The PDK used here is IHP SG13G2 with a modified .lib file: the timing, capacitance and power values were changed, while the .lef, .gds and wire RC files are unchanged. All results below are for the modified .lib, and differ from what the original PDK gives.

`config.mk`:
```
export PLATFORM = ihp-sg13g2
export DESIGN_NAME = out_uart
export DESIGN_NICKNAME = d
export VERILOG_FILES = /design/src/rtl/out_uart_pkg.sv /design/src/rtl/out_fifo.sv /design/src/rtl/out_uart.sv
export SDC_FILE = /design/constraint.sdc
export NUM_CORES = 1
export LEC_CHECK = 0
export ABC_AREA = 1
export BUFFER_PORTS_ARGS = -buffer_cell sg13g2_buf_2
export CAP_MARGIN = 20
export CORE_MARGIN = 18
export CORE_UTILIZATION = 64
export CTS_CLUSTER_SIZE = 4
export DETAILED_ROUTE_END_ITERATION = 12
export GPL_ROUTABILITY_DRIVEN = 0
export GPL_TIMING_DRIVEN = 0
export LIB_FILES = /design/modified/sg13g2_stdcell_typ_1p20V_25C.lib
export PLACE_DENSITY = 0.85
export SETUP_SLACK_MARGIN = 0.4
export SLEW_MARGIN = 5
export SYNTH_ARGS = -nofsm -noshare
export SYNTH_HDL_FRONTEND = slang
export SYNTH_HIERARCHICAL = 1
export SYNTH_SLANG_ARGS = --single-unit
export TNS_END_PERCENT = 50
```
`constraint.sdc`:
```
create_clock -name clk -period 4.5 [get_ports clk]
set_input_delay 0.9 -clock clk [delete_from_list [all_inputs] [get_ports clk]]
set_output_delay 0.9 -clock clk [all_outputs]
set_load 0.03 [all_outputs]
```
`src/rtl/out_uart_pkg.sv`:
```
// Shared encodings for the tinycpu serial output port: CPU control states,
// the OUT opcode and the transmit FSM states.
// Optional feature macro: OUT_UART_PARITY_EN (adds an even-parity bit per byte).
package out_uart_pkg;

  // tinycpu control-state encodings (cs)
  localparam logic [2:0] FETCHA = 3'd0;
  localparam logic [2:0] FETCHB = 3'd1;
  localparam logic [2:0] EXECA  = 3'd2;
  localparam logic [2:0] EXECB  = 3'd3;

  // tinycpu opcodes (ir[15:12])
  localparam logic [3:0] PUSH = 4'h0;
  localparam logic [3:0] OUT  = 4'he;

  // Transmit FSM states
  typedef enum logic [2:0] {
    StIdle   = 3'd0,
    StStart  = 3'd1,
    StData   = 3'd2,
`ifdef OUT_UART_PARITY_EN
    StParity = 3'd3,
`endif
    StStop   = 3'd4
  } tx_state_e;

  // Write strobe decode: an OUT instruction in its first execute state
  function automatic logic is_out_write(input logic [2:0] cs, input logic [15:0] ir);
    return (cs == EXECA) && (ir[15:12] == OUT);
  endfunction

endpackage

```
`src/rtl/out_fifo.sv`:
```
// Small synchronous FIFO for captured OUT words. A push while full is only
// accepted when a pop happens on the same edge.
module out_fifo #(
  parameter int unsigned DEPTH = 4
) (
  input  logic                     clk,
  input  logic                     reset,
  input  logic                     push,
  input  logic                     pop,
  input  logic [15:0]              din,
  output logic [15:0]              dout,
  output logic                     full,
  output logic                     empty,
  output logic [$clog2(DEPTH):0]   level
);

  localparam int unsigned AW = $clog2(DEPTH);

  logic [15:0]   mem [DEPTH];
  logic [AW-1:0] wptr_q, rptr_q;
  logic [AW:0]   cnt_q;
  logic          do_push, do_pop;

  assign full    = (cnt_q == (AW+1)'(DEPTH));
  assign empty   = (cnt_q == '0);
  assign do_pop  = pop && !empty;
  assign do_push = push && (!full || do_pop);
  assign dout    = mem[rptr_q];
  assign level   = cnt_q;

  // Storage array; contents need no reset since pointers define validity
  always_ff @(posedge clk) begin
    if (do_push) mem[wptr_q] <= din;
  end

  // Pointers and occupancy
  always_ff @(posedge clk or negedge reset) begin
    if (!reset) begin
      wptr_q <= '0;
      rptr_q <= '0;
      cnt_q  <= '0;
    end else begin
      if (do_push) wptr_q <= wptr_q + AW'(1);
      if (do_pop)  rptr_q <= rptr_q + AW'(1);
      if (do_push && !do_pop)      cnt_q <= cnt_q + (AW+1)'(1);
      else if (do_pop && !do_push) cnt_q <= cnt_q - (AW+1)'(1);
    end
  end

endmodule

```
`src/rtl/out_uart.sv`:
```
// Serial output port for the tinycpu: snoops OUT writes into a FIFO and sends
// each 16-bit word as two UART bytes, low byte first.
// Optional feature macro: OUT_UART_PARITY_EN (8E1 framing instead of 8N1).
module out_uart
  import out_uart_pkg::*;
#(
  parameter int unsigned DEPTH        = 4,
  parameter int unsigned CLKS_PER_BIT = 16
) (
  input  logic                   clk,
  input  logic                   reset,
  input  logic [2:0]             cs,
  input  logic [15:0]            ir,
  input  logic [15:0]            dbus,
  input  logic                   ovf_clr,
  output logic                   txd,
  output logic                   busy,
  output logic [$clog2(DEPTH):0] level,
  output logic                   overflow
);

  localparam int unsigned CW = $clog2(CLKS_PER_BIT);

  tx_state_e     state_q, state_d;
  logic [CW-1:0] cnt_q, cnt_d;
  logic [2:0]    bit_q, bit_d;
  logic          hi_q, hi_d;
  logic [15:0]   sh_q, sh_d;
  logic          ovf_q;
  logic          wr, pop, full, empty, tick;
  logic [15:0]   fifo_dout;
`ifdef OUT_UART_PARITY_EN
  logic          par_q, par_d;
`endif

  assign wr   = is_out_write(cs, ir);
  assign tick = (cnt_q == CW'(CLKS_PER_BIT - 1));

  out_fifo #(
    .DEPTH (DEPTH)
  ) u_fifo (
    .clk   (clk),
    .reset (reset),
    .push  (wr),
    .pop   (pop),
    .din   (dbus),
    .dout  (fifo_dout),
    .full  (full),
    .empty (empty),
    .level (level)
  );

  // Sticky overflow: a drop on the same edge as ovf_clr wins
  always_ff @(posedge clk or negedge reset) begin
    if (!reset)                   ovf_q <= 1'b0;
    else if (wr && full && !pop)  ovf_q <= 1'b1;
    else if (ovf_clr)             ovf_q <= 1'b0;
  end

  assign overflow = ovf_q;
  assign busy     = (state_q != StIdle) || (level != '0);

  // Transmit next-state, shifter and line output
  always_comb begin
    state_d = state_q;
    cnt_d   = tick ? '0 : cnt_q + CW'(1);
    bit_d   = bit_q;
    hi_d    = hi_q;
    sh_d    = sh_q;
    pop     = 1'b0;
    txd     = 1'b1;
`ifdef OUT_UART_PARITY_EN
    par_d   = par_q;
`endif
    unique case (state_q)
      StIdle: begin
        cnt_d = '0;
        if (!empty) begin
          pop     = 1'b1;
          sh_d    = fifo_dout;
          hi_d    = 1'b0;
          state_d = StStart;
        end
      end
      StStart: begin
        txd = 1'b0;
        if (tick) begin
          bit_d   = '0;
          state_d = StData;
`ifdef OUT_UART_PARITY_EN
          par_d   = 1'b0;
`endif
        end
      end
      StData: begin
        txd = sh_q[0];
        if (tick) begin
          // Shifting right leaves the high byte in sh_q[7:0] after the low byte
          sh_d  = {1'b0, sh_q[15:1]};
          bit_d = bit_q + 3'd1;
`ifdef OUT_UART_PARITY_EN
          par_d = par_q ^ sh_q[0];
          if (bit_q == 3'd7) state_d = StParity;
`else
          if (bit_q == 3'd7) state_d = StStop;
`endif
        end
      end
`ifdef OUT_UART_PARITY_EN
      StParity: begin
        txd = par_q;
        if (tick) state_d = StStop;
      end
`endif
      StStop: begin
        txd = 1'b1;
        if (tick) begin
          if (!hi_q) begin
            hi_d    = 1'b1;
            state_d = StStart;
          end else if (!empty) begin
            // Chain straight into the next word with no idle gap
            pop     = 1'b1;
            sh_d    = fifo_dout;
            hi_d    = 1'b0;
            state_d = StStart;
          end else begin
            state_d = StIdle;
          end
        end
      end
      default: state_d = StIdle;
    endcase
    // Baud counter restarts on every state change
    if (state_d != state_q) cnt_d = '0;
  end

  // Transmit state registers
  always_ff @(posedge clk or negedge reset) begin
    if (!reset) begin
      state_q <= StIdle;
      cnt_q   <= '0;
      bit_q   <= '0;
      hi_q    <= 1'b0;
      sh_q    <= '0;
    end else begin
      state_q <= state_d;
      cnt_q   <= cnt_d;
      bit_q   <= bit_d;
      hi_q    <= hi_d;
      sh_q    <= sh_d;
    end
  end

`ifdef OUT_UART_PARITY_EN
  // Running parity of the byte being sent
  always_ff @(posedge clk or negedge reset) begin
    if (!reset) par_q <= 1'b0;
    else        par_q <= par_d;
  end
`endif

endmodule

```
`ihp-sg13g2_excerpts/config.mk`:
```
# From ihp-sg13g2/config.mk (excerpt)
# A value set with ?= is a default, which the design's own settings replace.
export DONT_USE_CELLS += \
sg13g2_lgcp_1 \
sg13g2_sighold \
sg13g2_slgcp_1 \
sg13g2_dfrbp_2
export IO_PLACER_V ?= Metal2
export IO_PLACER_H ?= Metal3
export CORE_MARGIN ?= 17.5
export PLACE_DENSITY ?= 0.65
export MIN_ROUTING_LAYER    ?= Metal2
export MAX_ROUTING_LAYER    ?= Metal5
```
`ihp-sg13g2_excerpts/tech.lef`:
```
# From ihp-sg13g2/lef/sg13g2_tech.lef (excerpt)
LAYER Metal2
  TYPE ROUTING ;
  DIRECTION VERTICAL ;
  PITCH 0.48 ;
  WIDTH 0.20 ;
END Metal2
LAYER Metal3
  TYPE ROUTING ;
  DIRECTION HORIZONTAL ;
  PITCH 0.42 ;
  WIDTH 0.20 ;
END Metal3
LAYER Metal4
  TYPE ROUTING ;
  DIRECTION VERTICAL ;
  PITCH 0.48 ;
  WIDTH 0.20 ;
END Metal4
LAYER Metal5
  TYPE ROUTING ;
  DIRECTION HORIZONTAL ;
  PITCH 0.42 ;
  WIDTH 0.20 ;
END Metal5
# From ihp-sg13g2/lef/sg13g2_stdcell.lef (excerpt)
SITE CoreSite
  CLASS CORE ;
  SIZE 0.48 BY 3.78 ;
END CoreSite
```
`ihp-sg13g2_excerpts/setRC.tcl`:
```
# From ihp-sg13g2/setRC.tcl (excerpt)
# Resistance in kohm and capacitance in pF, per um of wire. Final timing uses extracted values instead.
set_layer_rc -layer Metal2 -resistance 2.53519E-03 -capacitance 1.69121E-04
set_layer_rc -layer Metal3 -resistance 1.54329E-03 -capacitance 1.82832E-04
set_layer_rc -layer Metal4 -resistance 6.31424E-04 -capacitance 1.66454E-04
set_layer_rc -layer Metal5 -resistance 6.84051E-04 -capacitance 8.57431E-05
set_wire_rc -signal -resistance 2.07259E-03 -capacitance 1.73072E-04
set_wire_rc -clock -resistance 2.48603E-03 -capacitance 1.44812E-04
```
`ihp-sg13g2_excerpts/modified/cells.lib`:
```
/* modified .lib (not the original values) */
/* Excerpt of the modified library that the flow read. It holds, for a selection of cell families,
   the type with the most instances after synthesis (run 1). It also covers part of the worst setup
   path after layout (run 1). Delay tables are given for some arcs of that path, cut to the rows and
   columns near its slews and loads. Where several tables fit an arc's edges, the slowest sets its
   delay; tables that set no delay on this path are left out. The other tables are samples, cut to
   their first index points. Other cells, attributes and tables are omitted. */
/* /design/modified/sg13g2_stdcell_typ_1p20V_25C.lib (modified) */
library (sg13g2_stdcell_typ_1p20V_25C) {
  delay_model : table_lookup;
  capacitive_load_unit (1,pf);
  leakage_power_unit : "1pW";
  time_unit : "1ns";
  voltage_unit : "1V";
  nom_voltage : 1.2;
  power_lut_template (POWER_7x7ds1) {
    variable_1 : input_transition_time;
    variable_2 : total_output_net_capacitance;
  }
  lu_table_template (TIMING_DELAY_7x7ds1) {
    variable_1 : input_net_transition;
    variable_2 : total_output_net_capacitance;
  }
  power_lut_template (passive_POWER_7x1ds1) {
    variable_1 : input_transition_time;
  }
  cell (sg13g2_a21o_1) {
    area : 12.7008;
    pin (X) {
      direction : "output";
      function : "((A1*A2)+B1)";
      timing () {
        related_pin : "A2";
        timing_sense : positive_unate;
        timing_type : combinational;
        when : "!B1";
        cell_rise (TIMING_DELAY_7x7ds1) {
          index_1 ("0.0966, 0.174");
          index_2 ("0.001, 0.0234");
          values ( \
            "0.135598, 0.21726", \
            "0.163497, 0.246419" \
          );
        }
      }
    }
    pin (A1) {
      direction : "input";
      capacitance : 0.00198383;
      rise_capacitance : 0.00197829;
      fall_capacitance : 0.00198939;
    }
    pin (A2) {
      direction : "input";
      capacitance : 0.00204936;
      rise_capacitance : 0.00208151;
      fall_capacitance : 0.00201719;
    }
    pin (B1) {
      direction : "input";
      capacitance : 0.00192109;
      rise_capacitance : 0.00196805;
      fall_capacitance : 0.00187414;
    }
  }
  cell (sg13g2_a21oi_1) {
    area : 9.072;
    cell_leakage_power : 85.8578;
    pin (Y) {
      direction : "output";
      function : "!((A1*A2)+B1)";
      internal_power () {
        related_pin : "B1";
        rise_power (POWER_7x7ds1) {
          index_1 ("0.0186, 0.0966, 0.174");
          index_2 ("0.001, 0.0234, 0.039");
          values ( \
            "0.00165358, 0.00198351, 0.00195307", \
            "0.00160976, 0.00180001, 0.00183542", \
            "0.00172331, 0.00174356, 0.00178744" \
          );
        }
      }
    }
    pin (A1) {
      direction : "input";
      capacitance : 0.00220016;
      rise_capacitance : 0.00217972;
      fall_capacitance : 0.0022206;
    }
    pin (A2) {
      direction : "input";
      capacitance : 0.00222613;
      rise_capacitance : 0.00225995;
      fall_capacitance : 0.00219231;
    }
    pin (B1) {
      direction : "input";
      capacitance : 0.00210115;
      rise_capacitance : 0.00215262;
      fall_capacitance : 0.00204969;
    }
  }
  cell (sg13g2_and2_1) {
    area : 9.072;
    cell_leakage_power : 133.482;
    pin (X) {
      direction : "output";
      function : "(A*B)";
      timing () {
        related_pin : "A";
        timing_sense : positive_unate;
        timing_type : combinational;
        cell_rise (TIMING_DELAY_7x7ds1) {
          index_1 ("0.0186, 0.0966, 0.174");
          index_2 ("0.001, 0.0234");
          values ( \
            "0.078231, 0.159397", \
            "0.116215, 0.198529", \
            "0.141141, 0.22443" \
          );
        }
      }
    }
    pin (A) {
      direction : "input";
      capacitance : 0.0019832;
      rise_capacitance : 0.00198461;
      fall_capacitance : 0.00198178;
    }
    pin (B) {
      direction : "input";
      capacitance : 0.00197817;
      rise_capacitance : 0.00201981;
      fall_capacitance : 0.00193654;
    }
  }
  cell (sg13g2_buf_1) {
    area : 7.2576;
    cell_leakage_power : 118.039;
    pin (X) {
      direction : "output";
      function : "A";
      timing () {
        related_pin : "A";
        timing_sense : positive_unate;
        timing_type : combinational;
        cell_rise (TIMING_DELAY_7x7ds1) {
          index_1 ("0.0186, 0.0966, 0.174");
          index_2 ("0.001, 0.0234, 0.039");
          values ( \
            "0.0432398, 0.100324, 0.138235", \
            "0.0721876, 0.129828, 0.167801", \
            "0.0902956, 0.148578, 0.186478" \
          );
        }
      }
    }
    pin (A) {
      direction : "input";
      capacitance : 0.00219549;
      rise_capacitance : 0.00222395;
      fall_capacitance : 0.00216703;
    }
  }
  cell (sg13g2_buf_2) {
    area : 9.072;
    pin (X) {
      direction : "output";
      function : "A";
      timing () {
        related_pin : "A";
        timing_sense : positive_unate;
        timing_type : combinational;
        cell_rise (TIMING_DELAY_7x7ds1) {
          index_1 ("0.0186, 0.0966");
          index_2 ("0.001, 0.0468");
          values ( \
            "0.0487794, 0.109796", \
            "0.0813523, 0.143309" \
          );
        }
      }
    }
    pin (A) {
      direction : "input";
      capacitance : 0.00254068;
      rise_capacitance : 0.00258311;
      fall_capacitance : 0.00249825;
    }
  }
  cell (sg13g2_dfrbpq_1) {
    area : 48.9888;
    cell_leakage_power : 750.459;
    pin (Q) {
      direction : "output";
      function : "IQ";
      timing () {
        related_pin : "CLK";
        timing_sense : non_unate;
        timing_type : rising_edge;
        cell_rise (TIMING_DELAY_7x7ds1) {
          index_1 ("0.0186, 0.0966");
          index_2 ("0.001, 0.0234, 0.039");
          values ( \
            "0.175069, 0.248143, 0.296657", \
            "0.217149, 0.290866, 0.33951" \
          );
        }
      }
    }
    pin (CLK) {
      direction : "input";
      capacitance : 0.00218805;
      rise_capacitance : 0.00234579;
      fall_capacitance : 0.00200402;
      internal_power () {
        rise_power (passive_POWER_7x1ds1) {
          index_1 ("0.0186, 0.0966, 0.174");
          values ( \
            "0.0107154, 0.0103407, 0.0103663" \
          );
        }
      }
    }
    pin (D) {
      direction : "input";
      capacitance : 0.0011215;
      rise_capacitance : 0.00111353;
      fall_capacitance : 0.00112948;
    }
    pin (RESET_B) {
      direction : "input";
      capacitance : 0.00401846;
      rise_capacitance : 0.00402631;
      fall_capacitance : 0.00401192;
    }
    ff (IQ,IQN) {
      clear : "RESET_B'";
      clocked_on : "CLK";
      next_state : "D";
    }
  }
  cell (sg13g2_inv_1) {
    area : 5.4432;
    cell_leakage_power : 83.7943;
    pin (Y) {
      direction : "output";
      function : "!(A)";
      timing () {
        related_pin : "A";
        timing_sense : negative_unate;
        timing_type : combinational;
        cell_fall (TIMING_DELAY_7x7ds1) {
          index_1 ("0.0186, 0.0966");
          index_2 ("0.001, 0.0234, 0.039");
          values ( \
            "0.0302234, 0.109665, 0.162044", \
            "0.06032, 0.179132, 0.236333" \
          );
        }
      }
    }
    pin (A) {
      direction : "input";
      capacitance : 0.00246601;
      rise_capacitance : 0.00251051;
      fall_capacitance : 0.00242151;
    }
  }
  cell (sg13g2_nand2_1) {
    area : 7.2576;
    cell_leakage_power : 77.1833;
    pin (Y) {
      direction : "output";
      function : "!(A*B)";
      timing () {
        related_pin : "A";
        timing_sense : negative_unate;
        timing_type : combinational;
        cell_rise (TIMING_DELAY_7x7ds1) {
          index_1 ("0.0186, 0.0966");
          index_2 ("0.001, 0.0234, 0.039");
          values ( \
            "0.031578, 0.120736, 0.180833", \
            "0.0607508, 0.180023, 0.242264" \
          );
        }
      }
    }
    pin (A) {
      direction : "input";
      capacitance : 0.00268391;
      rise_capacitance : 0.00272271;
      fall_capacitance : 0.00264512;
    }
    pin (B) {
      direction : "input";
      capacitance : 0.00276965;
      rise_capacitance : 0.00287931;
      fall_capacitance : 0.00265999;
    }
  }
  cell (sg13g2_nor2_1) {
    area : 7.2576;
    cell_leakage_power : 76.2896;
    pin (Y) {
      direction : "output";
      function : "!(A+B)";
      internal_power () {
        related_pin : "B";
        rise_power (POWER_7x7ds1) {
          index_1 ("0.0186, 0.0966, 0.174");
          index_2 ("0.001, 0.0234");
          values ( \
            "0.0013741, 0.00163111", \
            "0.00132278, 0.0014753", \
            "0.00141757, 0.00146169" \
          );
        }
      }
    }
    pin (A) {
      direction : "input";
      capacitance : 0.0022197;
      rise_capacitance : 0.00219889;
      fall_capacitance : 0.0022405;
    }
    pin (B) {
      direction : "input";
      capacitance : 0.00213091;
      rise_capacitance : 0.00218472;
      fall_capacitance : 0.0020771;
    }
  }
  cell (sg13g2_nor3_1) {
    area : 9.072;
    pin (Y) {
      direction : "output";
      function : "!(A+B+C)";
      timing () {
        related_pin : "C";
        timing_sense : negative_unate;
        timing_type : combinational;
        cell_rise (TIMING_DELAY_7x7ds1) {
          index_1 ("0.0186, 0.0966");
          index_2 ("0.001, 0.0234");
          values ( \
            "0.0560694, 0.261021", \
            "0.0815266, 0.291026" \
          );
        }
      }
    }
    pin (A) {
      direction : "input";
      capacitance : 0.00219802;
      rise_capacitance : 0.00216819;
      fall_capacitance : 0.00222783;
    }
    pin (B) {
      direction : "input";
      capacitance : 0.00220625;
      rise_capacitance : 0.00219923;
      fall_capacitance : 0.00221327;
    }
    pin (C) {
      direction : "input";
      capacitance : 0.00211609;
      rise_capacitance : 0.00217261;
      fall_capacitance : 0.00205958;
    }
  }
  cell (sg13g2_o21ai_1) {
    area : 9.072;
    cell_leakage_power : 145.636;
    pin (Y) {
      direction : "output";
      function : "!((A1+A2)*B1)";
      timing () {
        related_pin : "A1";
        timing_sense : negative_unate;
        timing_type : combinational;
        cell_rise (TIMING_DELAY_7x7ds1) {
          index_1 ("0.0186, 0.0966");
          index_2 ("0.001, 0.0234");
          values ( \
            "0.104273, 0.348858", \
            "0.148743, 0.39941" \
          );
        }
      }
    }
    pin (A1) {
      direction : "input";
      capacitance : 0.00333783;
      rise_capacitance : 0.00342954;
      fall_capacitance : 0.00324613;
    }
    pin (A2) {
      direction : "input";
      capacitance : 0.00330719;
      rise_capacitance : 0.00349226;
      fall_capacitance : 0.00312212;
    }
    pin (B1) {
      direction : "input";
      capacitance : 0.00317753;
      rise_capacitance : 0.00326662;
      fall_capacitance : 0.00308844;
    }
  }
  cell (sg13g2_or2_1) {
    area : 9.072;
    cell_leakage_power : 174.64;
    pin (X) {
      direction : "output";
      function : "(A+B)";
      timing () {
        related_pin : "A";
        timing_sense : positive_unate;
        timing_type : combinational;
        cell_rise (TIMING_DELAY_7x7ds1) {
          index_1 ("0.0186, 0.0966, 0.174");
          index_2 ("0.001, 0.0234, 0.039");
          values ( \
            "0.072713, 0.15782, 0.213848", \
            "0.120654, 0.206436, 0.262533", \
            "0.151571, 0.238475, 0.294519" \
          );
        }
      }
    }
    pin (A) {
      direction : "input";
      capacitance : 0.00207375;
      rise_capacitance : 0.00206581;
      fall_capacitance : 0.00208168;
    }
    pin (B) {
      direction : "input";
      capacitance : 0.00192958;
      rise_capacitance : 0.00197313;
      fall_capacitance : 0.00188603;
    }
  }
  cell (sg13g2_tiehi) {
    area : 7.2576;
    cell_leakage_power : 56.9048;
    pin (L_HI) {
      direction : "output";
      function : "1";
    }
  }
  cell (sg13g2_xnor2_1) {
    area : 14.5152;
    cell_leakage_power : 284.36;
    pin (Y) {
      direction : "output";
      function : "!(A^B)";
      timing () {
        related_pin : "A";
        timing_sense : non_unate;
        timing_type : combinational;
        cell_rise (TIMING_DELAY_7x7ds1) {
          index_1 ("0.0186, 0.0966");
          index_2 ("0.001, 0.0234, 0.039");
          values ( \
            "0.0603797, 0.206921, 0.306745", \
            "0.090951, 0.242627, 0.342856" \
          );
        }
      }
    }
    pin (A) {
      direction : "input";
      capacitance : 0.00607153;
      rise_capacitance : 0.00610738;
      fall_capacitance : 0.00603569;
    }
    pin (B) {
      direction : "input";
      capacitance : 0.00549537;
      rise_capacitance : 0.00551838;
      fall_capacitance : 0.00547237;
    }
  }
}
```
The following results are with the modified .lib, not the original.
The excerpt's cells in the synthesized netlist (run 1)
Cells by type: nor2_1 (count 105, total area 762.0 µm²); dfrbpq_1 (count 99, total area 4849.9 µm²); a21oi_1 (count 85, total area 771.1 µm²); inv_1 (count 71, total area 386.5 µm²); nor3_1 (count 60, total area 544.3 µm²); nand2_1 (count 46, total area 333.8 µm²); buf_1 (count 24, total area 174.2 µm²); xnor2_1 (count 6, total area 87.1 µm²); and2_1 (count 2, total area 18.1 µm²); buf_2 (count 2, total area 18.1 µm²); or2_1 (count 2, total area 18.1 µm²); a21o_1 (count 1, total area 12.7 µm²); o21ai_1 (count 1, total area 9.1 µm²); tiehi (count 1, total area 7.3 µm²); types not in the excerpt (13) (count 117, total area 1323.8 µm²); total (count 622, total area 9316.3 µm²).

Cell delays on the worst setup path of the routed design (run 1)
Extracted parasitics: loads include the wires, and delays are computed at the effective capacitance, not at the whole load.

Path type: register to output. Clock arrival at the launching flip-flop: 0.2859 ns.

Arcs: dfrbpq_1 (timing arc CLK->Q, edges rise->rise, input wire delay 0.0000 ns, input transition 0.0294 ns, output load 0.0182 pF, cell delay 0.2371 ns); inv_1 (timing arc A->Y, edges rise->fall, input wire delay 0.0001 ns, input transition 0.0915 ns, output load 0.0058 pF, cell delay 0.0831 ns); nor3_1 (timing arc C->Y, edges fall->rise, input wire delay 0.0000 ns, input transition 0.0553 ns, output load 0.0073 pF, cell delay 0.1260 ns); buf_1 (timing arc A->X, edges rise->rise, input wire delay 0.0001 ns, input transition 0.1311 ns, output load 0.0108 pF, cell delay 0.1057 ns); buf_1 (timing arc A->X, edges rise->rise, input wire delay 0.0001 ns, input transition 0.0480 ns, output load 0.0268 pF, cell delay 0.1196 ns); buf_1 (timing arc A->X, edges rise->rise, input wire delay 0.0003 ns, input transition 0.1005 ns, output load 0.0122 pF, cell delay 0.1018 ns); buf_1 (timing arc A->X, edges rise->rise, input wire delay 0.0001 ns, input transition 0.0517 ns, output load 0.0356 pF, cell delay 0.1420 ns); a21o_1 (timing arc A2->X, edges rise->rise, input wire delay 0.0002 ns, input transition 0.1310 ns, output load 0.0071 pF, cell delay 0.1702 ns); buf_2 (timing arc A->X, edges rise->rise, input wire delay 0.0001 ns, input transition 0.0505 ns, output load 0.0325 pF, cell delay 0.1041 ns).

Data arrival time: 1.4767 ns. Required time: 3.6000 ns. Path slack: 2.1233 ns.

The following results are with the modified .lib, not the original.
==> results of run 1 <==
## registers in the layout, summed over array words and instances, names as in the netlist
register and flops:
cnt_q 4, sh_q 16, bit_q 3, u_fifo/mem 64
u_fifo/wptr_q 2, hi_q 1, u_fifo/level 3, u_fifo/rptr_q 2
overflow 1, state_q 3
## area by class of cell
| cell class | instances | area (µm²) | share of cell area, % |
|---|---|---|---|
| inverters | 73 | 408 | 3.77 |
| tie cells | 64 | 464 | 4.29 |
| multi-input cells | 419 | 3760 | 34.8 |
| plain buffers | 30 | 287 | 2.65 |
| repair buffers | 69 | 557 | 5.15 |
| clock buffers | 30 | 486 | 4.50 |
| flip-flops and latches | 99 | 4850 | 44.8 |
## layer usage
metal	GRT usage, %	up-vias	wire, µm
Metal3	15.2	195	7260
Metal2	29.5	2073	10000
Metal4	0.655	5	1450
Metal5	0	-	58
Metal1	-	2333	-
## power by group through the flow
stage,combinational [mW],clock (mW),sequential (mW)
detailed placement,0.544,0,1.38
global placement,0.491,0,1.37
floorplan,0.339,0,1.37
CTS,0.553,0.454,1.37
finish,0.559,0.451,1.37
global route,0.634,0.488,1.38
## worst paths after layout
kind / start / endpoint / slack [ns] / cells past startpoint
worst max register to register: cnt_q[0] / u_fifo/mem[3][7] / 2.20 / 13
worst min-delay path: bit_q[2] / bit_q[2] / 0.31 / 2
worst max-delay path: state_q[1] / txd / 2.12 / 8
min in group asynchronous: reset / u_fifo/rptr_q[1] / 0.93 / 2
worst min register to register: bit_q[2] / bit_q[2] / 0.31 / 2
max in group asynchronous: reset / bit_q[0] / 3.21 / 4
## stage by stage
step / utilization (%) / cells
final: 76.9 / 784
after global routing: 76.9 / 784
after CTS: 76.9 / 784
after detailed placement: 73.5 / 754
after global placement: 71.5 / 716
after floorplan: - / 685
## kinds of logic (layout without fill, tap and decap cells)
| group | count (synthesis) | in the layout | synth area share (%) |
|---|---|---|---|
| xor gates and xnor gates | 8 | 8 | 1.25 |
| buffers and inverters | 103 | 202 | 7.46 |
| DFF | 99 | 99 | 52.1 |
| and+or+nand+nor | 305 | 305 | 28.4 |
| other | 1 | 64 | 0.0779 |
| AOI/OAI and AO/OA | 106 | 106 | 10.8 |
## cell usage in the layout (no fill, tap or decap), types with 10 or more instances in the layout
cell,n
nor2_2,66
tiehi,64
buf_1,75
a22oi_1,18
nor2b_1,10
buf_2,33
dfrbpq_1,99
nor3_1,60
nor2_1,105
nand2_1,46
a21oi_1,85
inv_1,71
buf_8,20
## worst max-delay path: stages, from the launching register on
cell and delay, ns:
dfrbpq_1 0.24, inv_1 0.08, nor3_1 0.13, buf_1 0.11, buf_1 0.12, buf_1 0.10
buf_1 0.14, a21o_1 0.17, buf_2 0.10
==> results.yml, run 1 <==
logic_synthesis:
  synthCells: 622
  ys_ff_latch: 99
  yosysMostFrequentCell: "nor2_1"
  ys_top_cells_by_count: "nor2_1, dfrbpq_1, a21oi_1"
  synth.distinct_cells: 27
  yosys_warnings: 4
  netlist_area_um2: 9320
  yosys.area.top_type_share_pct: 52.1
  synth_ff_type: "dfrbpq_1"
  synth_area_leaders: "dfrbpq_1, a21oi_1, nor2_1, nor2_2, nor3_1"
  avgSynthCellArea_um2: 15.0
  seq_area_frac_synth_pct: 52.1
  yosysTopAreaCell: "dfrbpq_1"
floorplanning:
  ios: 44
  tap_cells: 0
  die_h_um: 157
  core_area_um2: 14100
  dieArea_um2: 24500
  rows: 31
  start_util_pct: 66.3
  die_x_um: 157
grt:
  antenna_found_initial: 0
  grt_use_total_pct: 10.9
  grt_pass1_vias: 4592
  grt_pass1_wl_mm: 30.1
  grt-ovfl-total: 0
  grt_max_degree: 17
power:
  power_leakage_nw: 291
  irDropWorstVdd_mv: 4.79
  power.total_mw: 2.38
  internal_power_mw: 1.75
  p_sw_mw: 0.636
  power.share.switching_pct: 26.7
  pwr-share-seq_pct: 57.6
  p_comb_share_pct: 23.5
  powerDensity_nw_per_um2: 220
  p_clk_share_pct: 18.9
timing:
  fmaxAchievable_mhz: 421
  worst_pin_slew_ns: 0.307
  skew_ns: 0.00525
  timing.setup.tns_ns: 0
  fin_ws_ns: 2.12
  hold_viol: 0
  maxSlewHeadroom_pct: 87.7
  holdWs_ns: 0.314
  drv_fanout: 1
  rsz0062_at_grt: "false"
  setup_violations: 0
  post-route-period-util_pct: 52.8
  slew_violations: 0
  fin_crit_ns: 2.38
placed_design:
  place_hpwl_mm: 14.4
  dp_slack_ns: 1.89
  io_buffers: 31
  place_area_um2: 10300
clocking:
  cts_tree: "done"
  numCtsBuffers: 17
  clk_latency_ns: 0.29
  cts.sinks: 99
  cts_resized: 0
  htree_levels: 4
  cts_setup_buffers: 0
  cts_hold_buffers: 0
  cts-root-buf: "buf_4"
  clk_pin_slew_worst_paths_ns: 0.03
  ctsLongestPathBuffers: 2
cells_and_area:
  final_layout_size_suffix_gt1_share_pct: 16.3
  design_area_um2: 10800
  final_nets: 811
  areaGrowthSynthToFinish_pct: 16.1
  fillers: 603
  diodes: 0
setup_path:
  critPathLaunchType: "flop"
  path_class: "reg -> out"
  crit_fanout: 8
  endpoint_kind: "output port"
  required_ns: 3.60
  cp.arrival_ns: 1.48
route:
  postRouteAntennaNets: 0
  drtIter0Drc: 373
  drt-pass1-iter-count: 5
  num_vias: 4606
  drt-total-wl_mm: 18.8
  vias_per_cell: 5.88
  avgRoutedWirePerCell_um: 24.0
  drc: 0
min_path:
  hold_path_class: "reg -> reg"
run_status:
  violations: "fanout limit"
  status: "finished, violations left"
run:
  maxCapViolations: 0
Power figures use the tool's default switching activity.
==> run 2: changes to the inputs <==
Settings changed: ABC_AREA 1 to 0, CORE_UTILIZATION 64 to 59, PLACE_DENSITY 0.85 to 0.8.
Clock period 4.5 ns to 2.33 ns, I/O delays scaled along.
The following results are with the modified .lib, not the original.
==> run 2 against run 1 <==
  * The flow still finishes with violations (fanout limit)
  * First-iteration DRC count fell by 64%
  * Critical path depth rose by 2
  * Die area rose by 0.62%
  * Highest routed layer unchanged
  * Largest power group unchanged
  * Sequential share of layout area rose by 3.0 points
  * Synthesized area fell by 7.1%
  * Design area fell by 6.2%
  * Sequential power rose by 94%
  * Core utilization fell by 5.1 points
  * Clock power rose by 89%
  * Via count fell by 34%
==> results.yml, run 2 <==
clocking:
  htree_levels: 4
  clk_pin_slew_worst_paths_ns: 0.03
  clk_latency_ns: 0.29
  cts-root-buf: "buf_4"
  cts_hold_buffers: 0
  numCtsBuffers: 17
  cts_tree: "done"
  cts.sinks: 99
  ctsLongestPathBuffers: 2
route:
  avgRoutedWirePerCell_um: 26.7
  drtIter0Drc: 133
  postRouteAntennaNets: 0
  drc: 0
  num_vias: 3047
  drt-pass1-iter-count: 4
  drt-total-wl_mm: 13.5
  vias_per_cell: 6.03
cells_and_area:
  largest_reg_flops: 64
  top_regs: "u_fifo/mem (64), sh_q (16), cnt_q (4)"
  top_register: "u_fifo/mem"
  layout_common_cells: "dfrbpq_1, mux2_1, tiehi, buf_2, buf_1"
  final_layout_size_suffix_gt1_share_pct: 18.2
  final_common_cell: "dfrbpq_1"
  fillers: 581
  ff_latch_area_um2: 4850
  multi_input_area_um2: 3430
  final_nets: 532
  areaGrowthSynthToFinish_pct: 17.2
  diodes: 0
grt:
  grt_use_total_pct: 7.90
  grt_pass1_vias: 3285
  grt_pass1_wl_mm: 21.4
  antenna_found_initial: 0
  grt-ovfl-total: 0
  grt_max_degree: 17
logic_synthesis:
  netlist_area_um2: 8660
  seq_area_frac_synth_pct: 56.0
  yosysTopAreaCell: "dfrbpq_1"
  yosys_warnings: 4
  ys_top_cells_by_count: "dfrbpq_1, mux2_1, nor2_1"
  synthCells: 350
  yosys.area.top_type_share_pct: 56.0
  synth.distinct_cells: 34
  ys_ff_latch: 99
  synth_area_leaders: "dfrbpq_1, mux2_1, mux4_1, nor2_1, mux2_2"
  avgSynthCellArea_um2: 24.7
  yosysMostFrequentCell: "dfrbpq_1"
  synth_ff_type: "dfrbpq_1"
timing:
  maxSlewHeadroom_pct: 89.6
  skew_ns: 0.00788
  fin_crit_ns: 1.82
  slew_violations: 0
  worst_pin_slew_ns: 0.261
  holdWs_ns: 0.322
  setup_violations: 0
  post-route-period-util_pct: 78.3
  timing.setup.tns_ns: 0
  hold_viol: 0
  fmaxAchievable_mhz: 548
  rsz0062_at_grt: "false"
  drv_fanout: 1
setup_path:
  endpoint_kind: "flop"
  path_buf_inv: 6
  cp.arrival_ns: 1.96
  path_cells: "buf_2 > nand2b_1 > nor4_1 > buf_1 > buf_1 > and4_1 > buf_4 > buf_16 > buf_2 > mux2_1"
  required_ns: 2.47
  cpLargestDelayFamily: "buffers and inverters"
  crit_fanout: 8
  slowest_stage: "mux2_1"
  critPathLaunchType: "primary input"
  max_stage_delay_ns: 0.28
  path_class: "in -> reg"
run_status:
  violations: "fanout limit"
  status: "finished, violations left"
floorplanning:
  start_util_pct: 61.3
  core_area_um2: 14100
  die_h_um: 157
  ios: 44
  dieArea_um2: 24700
  rows: 31
  tap_cells: 0
  die_x_um: 157
run:
  maxCapViolations: 0
placed_design:
  place_hpwl_mm: 10.0
  io_buffers: 31
power:
  power_leakage_nw: 348
  powerDensity_nw_per_um2: 415
  irDropWorstVdd_mv: 6.16
min_path:
  hold_path_class: "reg -> reg"
-- run 2: cell types whose count changed after synthesis, sizes merged, moves of 8 or more --
cell,before,now
a21oi,86,10
a22oi,18,4
buf,30,22
inv,73,6
mux2,0,95
mux4,0,16
nand2,48,11
nand2b,1,10
nor2,171,20
nor3,62,5
o21ai,1,13
-- run 2: area by class of cell --
class | instances | area share [%]
plain buffers | 22 | 3.45
flip-flops and latches | 99 | 47.8
repair buffers | 62 | 5.15
inverters | 6 | 0.358
multi-input cells | 222 | 33.9
tie cells | 64 | 4.58
clock buffers | 30 | 4.79
-- run 2: logic make-up (layout without fill, tap and decap cells) --
kind of cell	Yosys count	after routing	synth area share (%)
DFF	99	99	56.0
buffers and inverters	28	120	4.42
muxes	111	111	27.1
xor gates and xnor gates	8	8	1.34
other	1	64	0.0838
AOI/OAI and AO/OA	30	30	3.46
and+or+nand+nor	73	73	7.61
-- run 2: worst reg2reg max path, stage delays in order (launching register included) --
cell and delay, ns:
dfrbpq_1 0.22, buf_2 0.08, buf_1 0.11, nor3_1 0.15, nor2b_2 0.17, nor2b_2 0.06, nand2_2 0.07, and4_1 0.20
buf_4 0.12, buf_16 0.08, buf_2 0.13, mux2_1 0.28
-- run 2: where the power goes --
| group | internal, mW | switching, mW |
|---|---|---|
| clock network | 0.480 | 0.374 |
| registers | 2.57 | 0.0891 |
| logic | 0.423 | 0.277 |
-- run 2: per-layer routing --
metal   GRT usage (%)  vias to the layer above  wire length, µm  part of all wire (%)
Metal1              -                     1596                -                     -
Metal2           20.7                     1383             7540                    56
Metal3           11.9                       66             5650                    42
Metal4              0                        2              265                   2.0
Metal5              0                        -               18                  0.13
-- run 2: per-stage QoR --
step	worst slack [ns]	std cells	total power, mW	cell area (µm²)	util, %
after global routing	0.401	505	4.38	10100	71.9
after floorplan	0.674	413	3.18	9120	-
after detailed placement	0.152	467	3.37	9560	67.7
after CTS	0.341	497	4.23	10100	71.3
final	0.507	505	4.21	10100	71.9
after global placement	0.476	444	3.31	9400	66.6
-- run 2: path summary, 6_finish.rpt --
path | startpoint | to | slack, ns | cells after the start
min in group asynchronous | reset | sh_q[13] | 0.56 | 2
worst min-delay path | u_fifo/level[2] | u_fifo/level[2] | 0.32 | 2
worst min register to register | u_fifo/level[2] | u_fifo/level[2] | 0.32 | 2
worst max register to register | state_q[1] | u_fifo/mem[2][5] | 0.53 | 11
max in group asynchronous | reset | sh_q[6] | 1.32 | 4
worst max-delay path | cs[2] | u_fifo/mem[2][5] | 0.51 | 10
-- run 2: repair_timing --
item / in CTS / in global routing
pin swaps: 0 / 1
gates resized for setup: 4 / 11
setup buffers: 0 / 8
setup endpoints to repair: 38 / 40
gates cloned: 0 / 0
